### src/rtl/csi2_packet_parser.sv
// CSI-2 byte-stream parser: header fields, payload bytes and CRC-16 check. Optional header ECC check with CSI2_ECC_CHECK_EN.
// Latency: one cycle from each qualified input byte to its registered response.
// Backpressure: none; one byte per rx_enable, no buffering.
`timescale 1ns/1ps
module csi2_packet_parser #(
    parameter logic [15:0] MAX_WORD_COUNT = 16'hFFFF
) (
    input  logic        clock,
    input  logic        reset_n,
    input  logic [7:0]  rx_data,
    input  logic        rx_enable,
    output logic        phy_reset,
    output logic        packet_start,
    output logic        header_valid,
    output logic [7:0]  data_id,
    output logic [15:0] word_count,
    output logic [7:0]  payload,
    output logic        payload_valid,
    output logic        packet_end,
    output logic        crc_error,
    output logic        ecc_error,
    output logic        length_error
);

    typedef enum logic [2:0] {
        IDLE, HDR1, HDR2, HDR3, PAYLOAD, CRC_LO, CRC_HI
    } state_t;

    state_t      state, state_nxt;
    logic [7:0]  hdr_dt, hdr_dt_nxt;
    logic [15:0] hdr_wc, hdr_wc_nxt;
    logic [15:0] cnt, cnt_nxt;
    logic [15:0] crc, crc_nxt;
    logic [7:0]  crc_lo, crc_lo_nxt;

    logic        phy_reset_nxt, packet_start_nxt, header_valid_nxt, payload_valid_nxt;
    logic        packet_end_nxt, crc_error_nxt, ecc_error_nxt, length_error_nxt;
    logic [7:0]  data_id_nxt, payload_nxt;
    logic [15:0] word_count_nxt;

    logic is_long, len_bad, ecc_bad, abort;

    function automatic logic [15:0] crc_byte(input logic [15:0] c, input logic [7:0] b);
        logic [15:0] r;
        r = c;
        for (int i = 0; i < 8; i++) begin
            r = (r[0] ^ b[i]) ? ((r >> 1) ^ 16'h8408) : (r >> 1);
        end
        return r;
    endfunction

    assign is_long = (hdr_dt[5:0] >= 6'h10);
    assign len_bad = is_long && (hdr_wc > MAX_WORD_COUNT);

`ifdef CSI2_ECC_CHECK_EN
    // Parity masks over {byte2, byte1, byte0}; bit 0 is byte 0 bit 0.
    localparam logic [23:0] ECC_MASK [6] = '{
        24'hF12CB7, 24'hF2555B, 24'h749A6D, 24'hB8E38E, 24'hDF03F0, 24'hEFFC00
    };
    logic [23:0] hdr_bits;
    logic [5:0]  syndrome;
    assign hdr_bits = {hdr_wc, hdr_dt};
    always_comb begin
        syndrome = '0;
        for (int k = 0; k < 6; k++) begin
            syndrome[k] = ^(hdr_bits & ECC_MASK[k]) ^ rx_data[k];
        end
    end
    assign ecc_bad = (syndrome != 6'd0) || (rx_data[7:6] != 2'd0);
`else
    assign ecc_bad = 1'b0;
`endif

    assign abort = ecc_bad || len_bad;

    always_ff @(posedge clock or negedge reset_n) begin
        if (!reset_n) state <= IDLE;
        else          state <= state_nxt;
    end

    always_comb begin
        state_nxt = state;
        if (rx_enable) begin
            case (state)
                IDLE:    state_nxt = HDR1;
                HDR1:    state_nxt = HDR2;
                HDR2:    state_nxt = HDR3;
                HDR3: begin
                    if (abort || !is_long)  state_nxt = IDLE;
                    else if (hdr_wc == 16'd0) state_nxt = CRC_LO;
                    else                      state_nxt = PAYLOAD;
                end
                PAYLOAD: if (cnt == 16'd1) state_nxt = CRC_LO;
                CRC_LO:  state_nxt = CRC_HI;
                CRC_HI:  state_nxt = IDLE;
                default: state_nxt = IDLE;
            endcase
        end
    end

    always_comb begin
        phy_reset_nxt     = 1'b0;
        packet_start_nxt  = 1'b0;
        header_valid_nxt  = 1'b0;
        payload_valid_nxt = 1'b0;
        packet_end_nxt    = 1'b0;
        crc_error_nxt     = crc_error;
        ecc_error_nxt     = ecc_error;
        length_error_nxt  = length_error;
        data_id_nxt       = data_id;
        word_count_nxt    = word_count;
        payload_nxt       = payload;
        hdr_dt_nxt        = hdr_dt;
        hdr_wc_nxt        = hdr_wc;
        cnt_nxt           = cnt;
        crc_nxt           = crc;
        crc_lo_nxt        = crc_lo;
        if (rx_enable) begin
            case (state)
                IDLE: begin
                    hdr_dt_nxt       = rx_data;
                    packet_start_nxt = 1'b1;
                    crc_error_nxt    = 1'b0;
                    ecc_error_nxt    = 1'b0;
                    length_error_nxt = 1'b0;
                end
                HDR1: hdr_wc_nxt[7:0]  = rx_data;
                HDR2: hdr_wc_nxt[15:8] = rx_data;
                HDR3: begin
                    header_valid_nxt = 1'b1;
                    data_id_nxt      = hdr_dt;
                    word_count_nxt   = hdr_wc;
                    ecc_error_nxt    = ecc_bad;
                    length_error_nxt = len_bad;
                    if (abort || !is_long) begin
                        packet_end_nxt = 1'b1;
                        phy_reset_nxt  = 1'b1;
                    end else begin
                        crc_nxt = 16'hFFFF;
                        cnt_nxt = hdr_wc;
                    end
                end
                PAYLOAD: begin
                    payload_nxt       = rx_data;
                    payload_valid_nxt = 1'b1;
                    crc_nxt           = crc_byte(crc, rx_data);
                    cnt_nxt           = cnt - 16'd1;
                end
                CRC_LO: crc_lo_nxt = rx_data;
                CRC_HI: begin
                    crc_error_nxt  = ({rx_data, crc_lo} != crc);
                    packet_end_nxt = 1'b1;
                    phy_reset_nxt  = 1'b1;
                end
                default: ;
            endcase
        end
    end

    always_ff @(posedge clock or negedge reset_n) begin
        if (!reset_n) begin
            phy_reset     <= 1'b0;
            packet_start  <= 1'b0;
            header_valid  <= 1'b0;
            payload_valid <= 1'b0;
            packet_end    <= 1'b0;
            crc_error     <= 1'b0;
            ecc_error     <= 1'b0;
            length_error  <= 1'b0;
            data_id       <= '0;
            word_count    <= '0;
            payload       <= '0;
            hdr_dt        <= '0;
            hdr_wc        <= '0;
            cnt           <= '0;
            crc           <= '0;
            crc_lo        <= '0;
        end else begin
            phy_reset     <= phy_reset_nxt;
            packet_start  <= packet_start_nxt;
            header_valid  <= header_valid_nxt;
            payload_valid <= payload_valid_nxt;
            packet_end    <= packet_end_nxt;
            crc_error     <= crc_error_nxt;
            ecc_error     <= ecc_error_nxt;
            length_error  <= length_error_nxt;
            data_id       <= data_id_nxt;
            word_count    <= word_count_nxt;
            payload       <= payload_nxt;
            hdr_dt        <= hdr_dt_nxt;
            hdr_wc        <= hdr_wc_nxt;
            cnt           <= cnt_nxt;
            crc           <= crc_nxt;
            crc_lo        <= crc_lo_nxt;
        end
    end

endmodule

### config.mk
export PLATFORM = asap7
export DESIGN_NAME = csi2_packet_parser
export DESIGN_NICKNAME = d
export VERILOG_FILES = /design/src/rtl/csi2_packet_parser.sv
export SDC_FILE = /design/constraint.sdc
export NUM_CORES = 1
export LEC_CHECK = 0
export BUFFER_PORTS_ARGS = -buffer_cell BUFx2_ASAP7_75t_R
export CAP_MARGIN = 20
export CORE_MARGIN = 1
export CORE_UTILIZATION = 54
export CORNER = WC
export CTS_CLUSTER_SIZE = 30
export DETAILED_ROUTE_END_ITERATION = 8
export GPL_ROUTABILITY_DRIVEN = 0
export PLACE_DENSITY = 0.81
export SKIP_LAST_GASP = 1
export SYNTH_ARGS = -nofsm -noshare
export SYNTH_HDL_FRONTEND = slang
export SYNTH_SLANG_ARGS = --single-unit
### constraint.sdc
# times in ps, capacitances in fF
create_clock -name clock -period 394 [get_ports clock]
set_input_delay 19.7 -clock clock [delete_from_list [all_inputs] [get_ports clock]]
set_output_delay 19.7 -clock clock [all_outputs]
set_load 1 [all_outputs]
==> results.md, run 1 <==
* DRT antenna net count at 0
* Root buf cell: BUFx4
* Leakage at 865 nW
* Vias in the first global route at 4807
* Largest net degree at the start of global routing at 51
* Synthesized flop and latch total at 104
* Slew headroom at 60.3%
* Core area at 142 sq um
* R2r worst-path depth at 7
* Synth cell types at 35
* DRT M2 WL at 513 microns
* Avg Cell Area, Syn at 0.156 sq um
* CTS H-tree depth at 3
* Area leader, netlist: DFFASRHQNx1
* Clock buffer depth at 2
* Final setup vio count at 0
* Fraction of layout cells with a size suffix above 1 at 35.3%
* CP Launch Type: flip-flop
* PwrDens at 13600 nW/um^2
* Power Total at 1.28 mW
* Critical path endpoint category: flip-flop
* Fmax at 2560 MHz
* Antenna cells at 0
* Clk slew on worst S/H paths at 45 ps
* Post-Route Skew at 6.99 ps
* Routed WL per cell at 1.89 microns
* Clk sinks at 104
* CP required at 467 ps
* Post-synth top area share at 50.9%
* Synth Flop Type: DFFASRHQNx1
* Hold_ws at 0.908 ps
* RR Startpoint: state[0]
* Top cells by area in the synthesized netlist: DFFASRHQNx1, AO21x1, OA21x2
* CP max-delay cell: DFFASRHQNx1
* CP most frequent cell: AO21x1
* RSZ-0062 raised after global routing: yes
* Pin slew with the least headroom to its limit at 127 ps
* Fill count at 676
* Vias at 5412
* Commonest cells in the netlist: DFFASRHQNx1, AO21x1, INVx1
* Full die area at 195 sq um
* Max-cap check violation count at 0
* First-pass DRT Iterations at 4
* Final instance area at 94.3 sq um
* FFs w/ async S/R, synth at 100%
* Max-slew violations at 0
* Syn-to-layout area delta at 21.9%
* Post-synthesis sequential area ratio at 50.9%
* Site Rows at 44
* Worst skew pair latency at 99 ps
* Grt ovf at 0
* Reg2reg setup slack at 4 ps
* # port buffers at 48
* Count leader, synth: DFFASRHQNx1
* Worst hold path type: in2async
* Die X at 14.0 microns
* Starting density of the core at 54.6%
* Final Util at 66.5%
* Synth Cell Area at 77.4 sq um
* Crit path DAT at 463 ps
* Via density at 6.72
* Routed wire length at 1.52 mm
* Gr usage total at 9.71%
* Final period util at 99.1%
* TritonCTS buffer count at 9
* CTS tree: done
* YS warnings at 1
* M4 WL post-DR at 201 microns
* Remaining DRCs at 0
* Synth Instances at 497
* IO Count at 51
* First DRT Iteration DRCs at 189
* Area after DPL at 89.4 sq um
* M3 wire len at 761 microns
* CP Max Fanout at 6
* Post-layout net count at 723
* Crit-path cells: BUFx3 -> AND2x2 -> NAND2x2 -> BUFx6f -> BUFx2 -> AO21x1 -> AO21x1
* Peak VDD IR at 3.73 mV
* Status: finished clean
* Setup CP Type: reg2reg
* Global-route wire length before repair at 2.40 mm
* Tmin final at 390 ps
* Reg-to-Reg End: cnt[9]
* Detail Placement HPWL at 1.07 mm
* Max incr delay on CP at 120 ps
* Hold Fails Final Rpt at 0
* Chip Height at 14.0 microns
registers in the layout, summed over array words and instances (netlist names), 3 cells and up:
| signal | flops |
|---|---|
| crc | 16 |
| word_count | 16 |
| payload | 8 |
| cnt | 16 |
| data_id | 8 |
| hdr_wc | 16 |
| state | 3 |
| crc_lo | 8 |
| hdr_dt | 8 |
power breakdown:
| part | switching [mW] | internal, mW | total, mW | leakage, nW |
|---|---|---|---|---|
| registers | 0.0832 | 0.420 | 0.503 | 260 |
| logic | 0.285 | 0.350 | 0.636 | 572 |
| clock network | 0.0833 | 0.0595 | 0.143 | 32.7 |
cell families (layout without fill, tap and decap cells):
family          Yosys count  count (layout)  synth area share [%]
compound gates          149             149                  20.9
xor+xnor                 36              36                  7.46
buf+inv                  91             207                  7.08
flops                   104             104                  50.9
other cells               2             106                 0.113
simple gates            115             115                  13.6
layout make-up:
cell class	instances	area [sq um]	share of cell area, %
Sequential cell	104	39.4	41.8
Multi-Input combinational cell	300	32.5	34.5
Timing Repair Buffer	132	10.4	11.0
Tie cell	106	4.64	4.91
Inverter	59	2.70	2.86
Tap cell	88	2.57	2.72
Clock buffer	12	1.47	1.56
Clock inverter	4	0.627	0.665
cell usage in the layout (no fill, tap or decap), types with 2 or more instances in the layout:
cell type      n
AND2x2        15
AND3x1        11
AND4x1        14
AND5x1         3
AO21x1        54
AO22x1         2
AO32x1         6
AOI211x1       2
AOI21x1        8
AOI22x1       20
BUFx2        114
BUFx3          8
BUFx4         10
BUFx6f         8
BUFx8          2
DFFASRHQNx1  104
INVx1         54
INVx2          2
INVx3          4
NAND2x1       35
NOR2x1        26
OA211x2        2
OA21x2        42
OAI21x1        4
OAI22x1        7
OR4x1          4
OR5x1          2
TIEHIx1      104
TIELOx1        2
XNOR2x2       25
XOR2x2        11
per-stage QoR:
step | TNS (ps) | instances | worst slack, ps
after floorplan | -0.799 | 601 | -0.799
after global placement | 0 | 755 | 3.46
after detailed placement | -10.5 | 755 | -5.76
after CTS | -0.692 | 794 | -0.692
after global routing | -13.6 | 805 | -4.00
final | 0 | 805 | 3.68
layer usage:
metal  track usage, %  up-vias  share of wire (%)
M1                  -     1986                  -
M2               22.8     2948                 34
M3               19.1      435                 50
M4               2.59       43                 13
M5               3.09        0                2.7
M6                  0        0                  0
M7                  0        -                  0
worst max path at each step:
stage,slack [ps],startpoint,to
final,4,state[0],cnt[9]
after global routing,-4,state[0],cnt[9]
after CTS,-0.7,state[0],cnt[9]
after detailed placement,-6,state[0],cnt[9]
after global placement,3,state[0],cnt[9]
after floorplan,-0.8,state[1],cnt[12]
worst max-delay path, delay by kind of cell, from the launching register on:
| family | cells | cell delay, ps |
|---|---|---|
| compound gates | 2 | 58 |
| buf+inv | 3 | 115 |
| flops | 1 | 120 |
| simple gates | 2 | 69 |
repair_timing:
item                                    4_1_cts  5_1_grt
endpoints found under the setup margin        7       33
setup buffers                                 3       10
endpoints found under the hold margin        87        0
hold buffers                                 20        0
cloned                                        0        1
Power figures use the tool's default switching activity.
==> run 2: changes to the inputs <==
clock period = 330 ps   (was 394 ps; I/O delays follow)
==> results.md, run 2 (synthesis gave the netlist of run 1 again) <==
* M3 wire len at 991 microns
* Global-route wire length before repair at 2.73 mm
* Full die area at 195 sq um
* Vias at 5942
* Switching power at 0.583 mW
* Reg power frac at 35.2%
* Cell Int Power at 1.08 mW
* Fraction of layout cells with a size suffix above 1 at 41.4%
* RSZ-0062 raised after global routing: yes
* Grt ovf at 0
* Worst skew pair latency at 100 ps
* Tmin final at 412 ps
* Area after DPL at 94.5 sq um
* Die X at 14.0 microns
* Detail Placement HPWL at 1.20 mm
* Post-Route Skew at 7.26 ps
* Status: complete, but fails checks
* Peak VDD IR at 4.64 mV
* Non-filler cells, final at 868
* CP required at 395 ps
* Most frequent cells in the layout: BUFx2, DFFASRHQNx1, TIEHIx1
* Cell total after placement at 812
* Final instance area at 103 sq um
* IO Count at 51
* Post-layout net count at 786
* Sw Share at 35.0%
* Pin slew with the least headroom to its limit at 240 ps
* CP Max Fanout at 16
* Hold Fails Final Rpt at 0
* Final period util at 125%
* Clock buffer depth at 2
* Routed wire length at 1.82 mm
* Clk sinks at 104
* Fmax at 2430 MHz
* Remaining DRCs at 0
* Worst hold path type: in2reg
* Routed WL per cell at 2.09 microns
* Most common cell after layout, fill and taps aside: BUFx2
* First-pass DRT Iterations at 4
* Leakage at 1120 nW
* Clock power share at 10.5%
* Worst Slack Setup Final at -81.7 ps
* Setup CP Type: reg2reg
* Slew headroom at 25.0%
* Fill count at 627
* M4 WL post-DR at 221 microns
* CTS tree: done
* Clk slew on worst S/H paths at 42 ps
* Largest net degree at the start of global routing at 34
* TritonCTS buffer count at 9
* Vias in the first global route at 5500
* Root buf cell: BUFx4
* First DRT Iteration DRCs at 137
* DRT M2 WL at 558 microns
* Site Rows at 44
* Via density at 6.85
* # port buffers at 48
* Chip Height at 14.0 microns
* Final setup vio count at 104
* Failing checks: negative setup slack
* Critical path endpoint category: flip-flop
* PwrDens at 16300 nW/um^2
* Syn-to-layout area delta at 32.5%
* DP Worst Slack at -73.5 ps
* Reg2reg setup slack at -82 ps
* DRT antenna net count at 0
* Starting density of the core at 54.6%
* Power Total at 1.67 mW
* Max-slew violations at 0
* CTS H-tree depth at 3
* Gr usage total at 11.1%
* Logic gate share of total power at 54.3%
* Core area at 142 sq um
* Antenna cells at 0
* Max-cap check violation count at 0
* Final Util at 72.4%
* Crit path DAT at 476 ps
* CP Launch Type: flip-flop
==> run 2: cell types whose count changed in the layout (fill, tap and decap cells not counted), moves of 2 or more <==
cell,delta
BUFx2,+35
BUFx6f,+16
BUFx12f,+10
AND2x2,-4
AND2x4,+4
AND3x1,-3
NAND2x2,+3
AND3x2,+2
AND4x1,-2
AND4x2,+2
BUFx10,+2
==> run 2: layout make-up <==
class	instances	area, sq um	share of cell area (%)
Inverter	59	2.76	2.69
Sequential cell	104	39.4	38.4
Tie cell	106	4.64	4.52
Clock inverter	3	0.233	0.227
Clock buffer	13	1.71	1.66
Multi-Input combinational cell	303	33.4	32.6
Tap cell	88	2.57	2.50
Timing Repair Buffer	192	17.8	17.4
==> run 2: final timing paths <==
check	startpoint	end	cells after the start
worst min-delay path	rx_data[4]	payload[4]	4
worst max-delay path	state[1]	crc[15]	6
min in group asynchronous	reset_n	word_count[10]	5
worst max register to register	state[1]	crc[15]	6
max in group asynchronous	reset_n	cnt[2]	5
worst min register to register	cnt[14]	cnt[14]	1
==> run 2: critical path, cell delays in order, from the launching register on <==
cell and delay, ps:
DFFASRHQNx1 129, INVx3 22, OR4x2 77, BUFx3 37
OA21x2 38, BUFx12f 41, AOI22x1 26
==> run 2: stage by stage <==
stage                     hold slack (ps)  TNS [ps]
after detailed placement             52.7     -4712
final                                13.8     -6068
after global placement               51.0     -4184
after global routing                 7.29     -6266
after floorplan                     -11.7     -1656
after CTS                            9.40     -4195
==> run 2: what timing repair did <==
item | CTS | global route
hold buffers | 18 | 0
gates resized for setup | 43 | 28
endpoints found under the hold margin | 64 | 0
setup buffers | 10 | 7
setup endpoints to repair | 103 | 104
cloned | 5 | 3
pin swaps | 6 | 9
==> run 2: power by group through the flow <==
| stage | Clock, mW | Sequential (mW) | Combinational, mW |
|---|---|---|---|
| final | 0.174 | 0.587 | 0.905 |
| after global routing | 0.183 | 0.594 | 0.939 |
| after CTS | 0.174 | 0.584 | 0.871 |
| after detailed placement | 0 | 0.595 | 0.824 |
| after global placement | 0 | 0.591 | 0.812 |
| after floorplan | 0 | 0.614 | 0.579 |
==> run 2: metal layers <==
| layer | vias up | track usage [%] | share of wire, % |
|---|---|---|---|
| M7 | - | 0 | 0.39 |
| M5 | 4 | 2.09 | 1.9 |
| M6 | 4 | 0 | 0.055 |
| M3 | 490 | 24.9 | 55 |
| M2 | 3267 | 23.1 | 31 |
| M4 | 61 | 3.43 | 12 |
| M1 | 2116 | - | - |
==> run 3: changes to the inputs <==
RECOVER_POWER = 50   (was unset)
==> results.md, run 3 (synthesis gave the netlist of run 1 again) <==
* Post-Route Skew at 7.20 ps
* Most common cell after layout, fill and taps aside: BUFx2
* Crit-path cells: INVx3 -> OR4x2 -> BUFx3 -> OA21x2 -> BUFx12f -> AOI22x1
* Root buf cell: BUFx4
* M3 wire len at 992 microns
* CP required at 395 ps
* Routed WL per cell at 2.09 microns
* Via density at 6.87
* Max-slew violations at 0
* Pin slew with the least headroom to its limit at 241 ps
* Setup Total Neg Slack at -6036 ps
* Largest net degree at the start of global routing at 34
* Area after DPL at 94.5 sq um
* Crit path DAT at 476 ps
* Grt ovf at 0
* Hold_sp: rx_data[4]
* DP Worst Slack at -73.5 ps
* Gr usage total at 11.1%
* Routed wire length at 1.82 mm
* Fill count at 629
* Leakage at 1110 nW
* Largest delay contributor family on the critical path: flip-flops
* Post-layout net count at 786
* # port buffers at 48
* Clock buffer depth at 2
* Max-cap check violation count at 0
* IO Count at 51
* GR Layer Usage M4 at 3.43%
* Peak VDD IR at 4.63 mV
* Setup CP Type: reg2reg
* Final period util at 125%
* Worst path bufs/invs at 3
* Detail Placement HPWL at 1.20 mm
* Status: complete, but fails checks
* TritonCTS buffer count at 9
* RSZ-0062 raised after global routing: yes
* Worst skew pair latency at 100 ps
* Most Crowded Layer GR: M3
* Clk slew on worst S/H paths at 42 ps
* M4 WL post-DR at 221 microns
* Failing checks: negative setup slack
* First-pass DRT Iterations at 4
* RR Startpoint: state[1]
* Final instance area at 102 sq um
* CP Max Fanout at 16
* Site Rows at 44
* DRT M2 WL at 558 microns
* Starting density of the core at 54.6%
* Final setup vio count at 104
* Remaining DRCs at 0
* M2 GRT Util at 23.1%
* Global-route wire length before repair at 2.73 mm
* Tmin final at 411 ps
* GRT M3 Usage at 24.9%
* Full die area at 195 sq um
* Slew headroom at 24.7%
* CP max-delay cell: DFFASRHQNx1
* Hold Fails Final Rpt at 0
* Vias at 5967
* PwrDens at 16300 nW/um^2
* Worst hold path type: in2reg
* CTS H-tree depth at 3
* Vias in the first global route at 5500
* Most frequent cells in the layout: BUFx2, DFFASRHQNx1, TIEHIx1
* Critical Path Start: state[1]
* Fmax at 2430 MHz
* Fraction of layout cells with a size suffix above 1 at 41.4%
* Syn-to-layout area delta at 32.3%
* Max incr delay on CP at 128 ps
* CTS tree: done
* Chip Height at 14.0 microns
* Worst Slack Setup Final at -81.5 ps
* Antenna cells at 0
* First DRT Iteration DRCs at 139
* Core area at 142 sq um
* Critical path endpoint category: flip-flop
* CP Launch Type: flip-flop
* Clk sinks at 104
* Die X at 14.0 microns
* DRT antenna net count at 0
run 3: cell count changes in the layout (fill, tap and decap cells not counted):
cell / change
BUFx2: +2
BUFx6f: -2
run 3: metrics by stage:
stage | instances | power, mW | utilization [%] | hold slack [ps]
CTS | 861 | 1.63 | 71.2 | 9.40
global route | 868 | 1.72 | 72.3 | 7.29
finish | 868 | 1.67 | 72.3 | 13.6
global placement | 812 | 1.40 | 66.6 | 51.0
detailed placement | 812 | 1.42 | 66.6 | 52.7
floorplan | 601 | 1.19 | - | -11.7
run 3: final timing paths:
kind                              end  slack, ps  depth (start not counted)
max in group asynchronous      cnt[2]        198                          5
max                           crc[15]        -81                          6
min reg2reg                   cnt[14]         95                          1
min                        payload[4]         14                          4
min in group asynchronous      crc[8]         28                          5
max reg2reg                   crc[15]        -81                          6
run 3: area by class of cell:
class | count | area, sq um | area share [%]
flip-flops and latches | 104 | 39.4 | 38.5
multi-input cells | 303 | 33.4 | 32.7
repair buffers | 192 | 17.7 | 17.3
tie cells | 106 | 4.64 | 4.53
inverters | 59 | 2.76 | 2.69
well taps | 88 | 2.57 | 2.50
clock buffers | 13 | 1.71 | 1.67
clock inverters | 3 | 0.233 | 0.228
run 3: timing repair:
| item | in CTS | in global routing |
|---|---|---|
| resized for setup | 43 | 28 |
| gates cloned | 5 | 3 |
| setup buffers | 10 | 7 |
| hold endpoints to repair | 64 | 0 |
| hold buffers | 18 | 0 |
| endpoints found under the setup margin | 103 | 104 |
| pin swaps | 6 | 9 |
run 3: routing by layer:
layer | up-vias | part of all wire (%)
M7 | - | 0.39
M6 | 4 | 0.11
M5 | 6 | 1.9
M4 | 58 | 12
M3 | 487 | 55
M2 | 3296 | 31
M1 | 2116 | -
run 3: power breakdown:
part           total, mW  internal (mW)  leakage, nW  switching [mW]
clock network      0.174         0.0795         34.4          0.0946
registers          0.587          0.502          260          0.0854
logic              0.905          0.501          819           0.403
run 3: worst reg2reg max path, stage by stage (launching register included):
cell	delay, ps
DFFASRHQNx1	128
INVx3	23
OR4x2	77
BUFx3	38
OA21x2	38
BUFx12f	41
AOI22x1	33
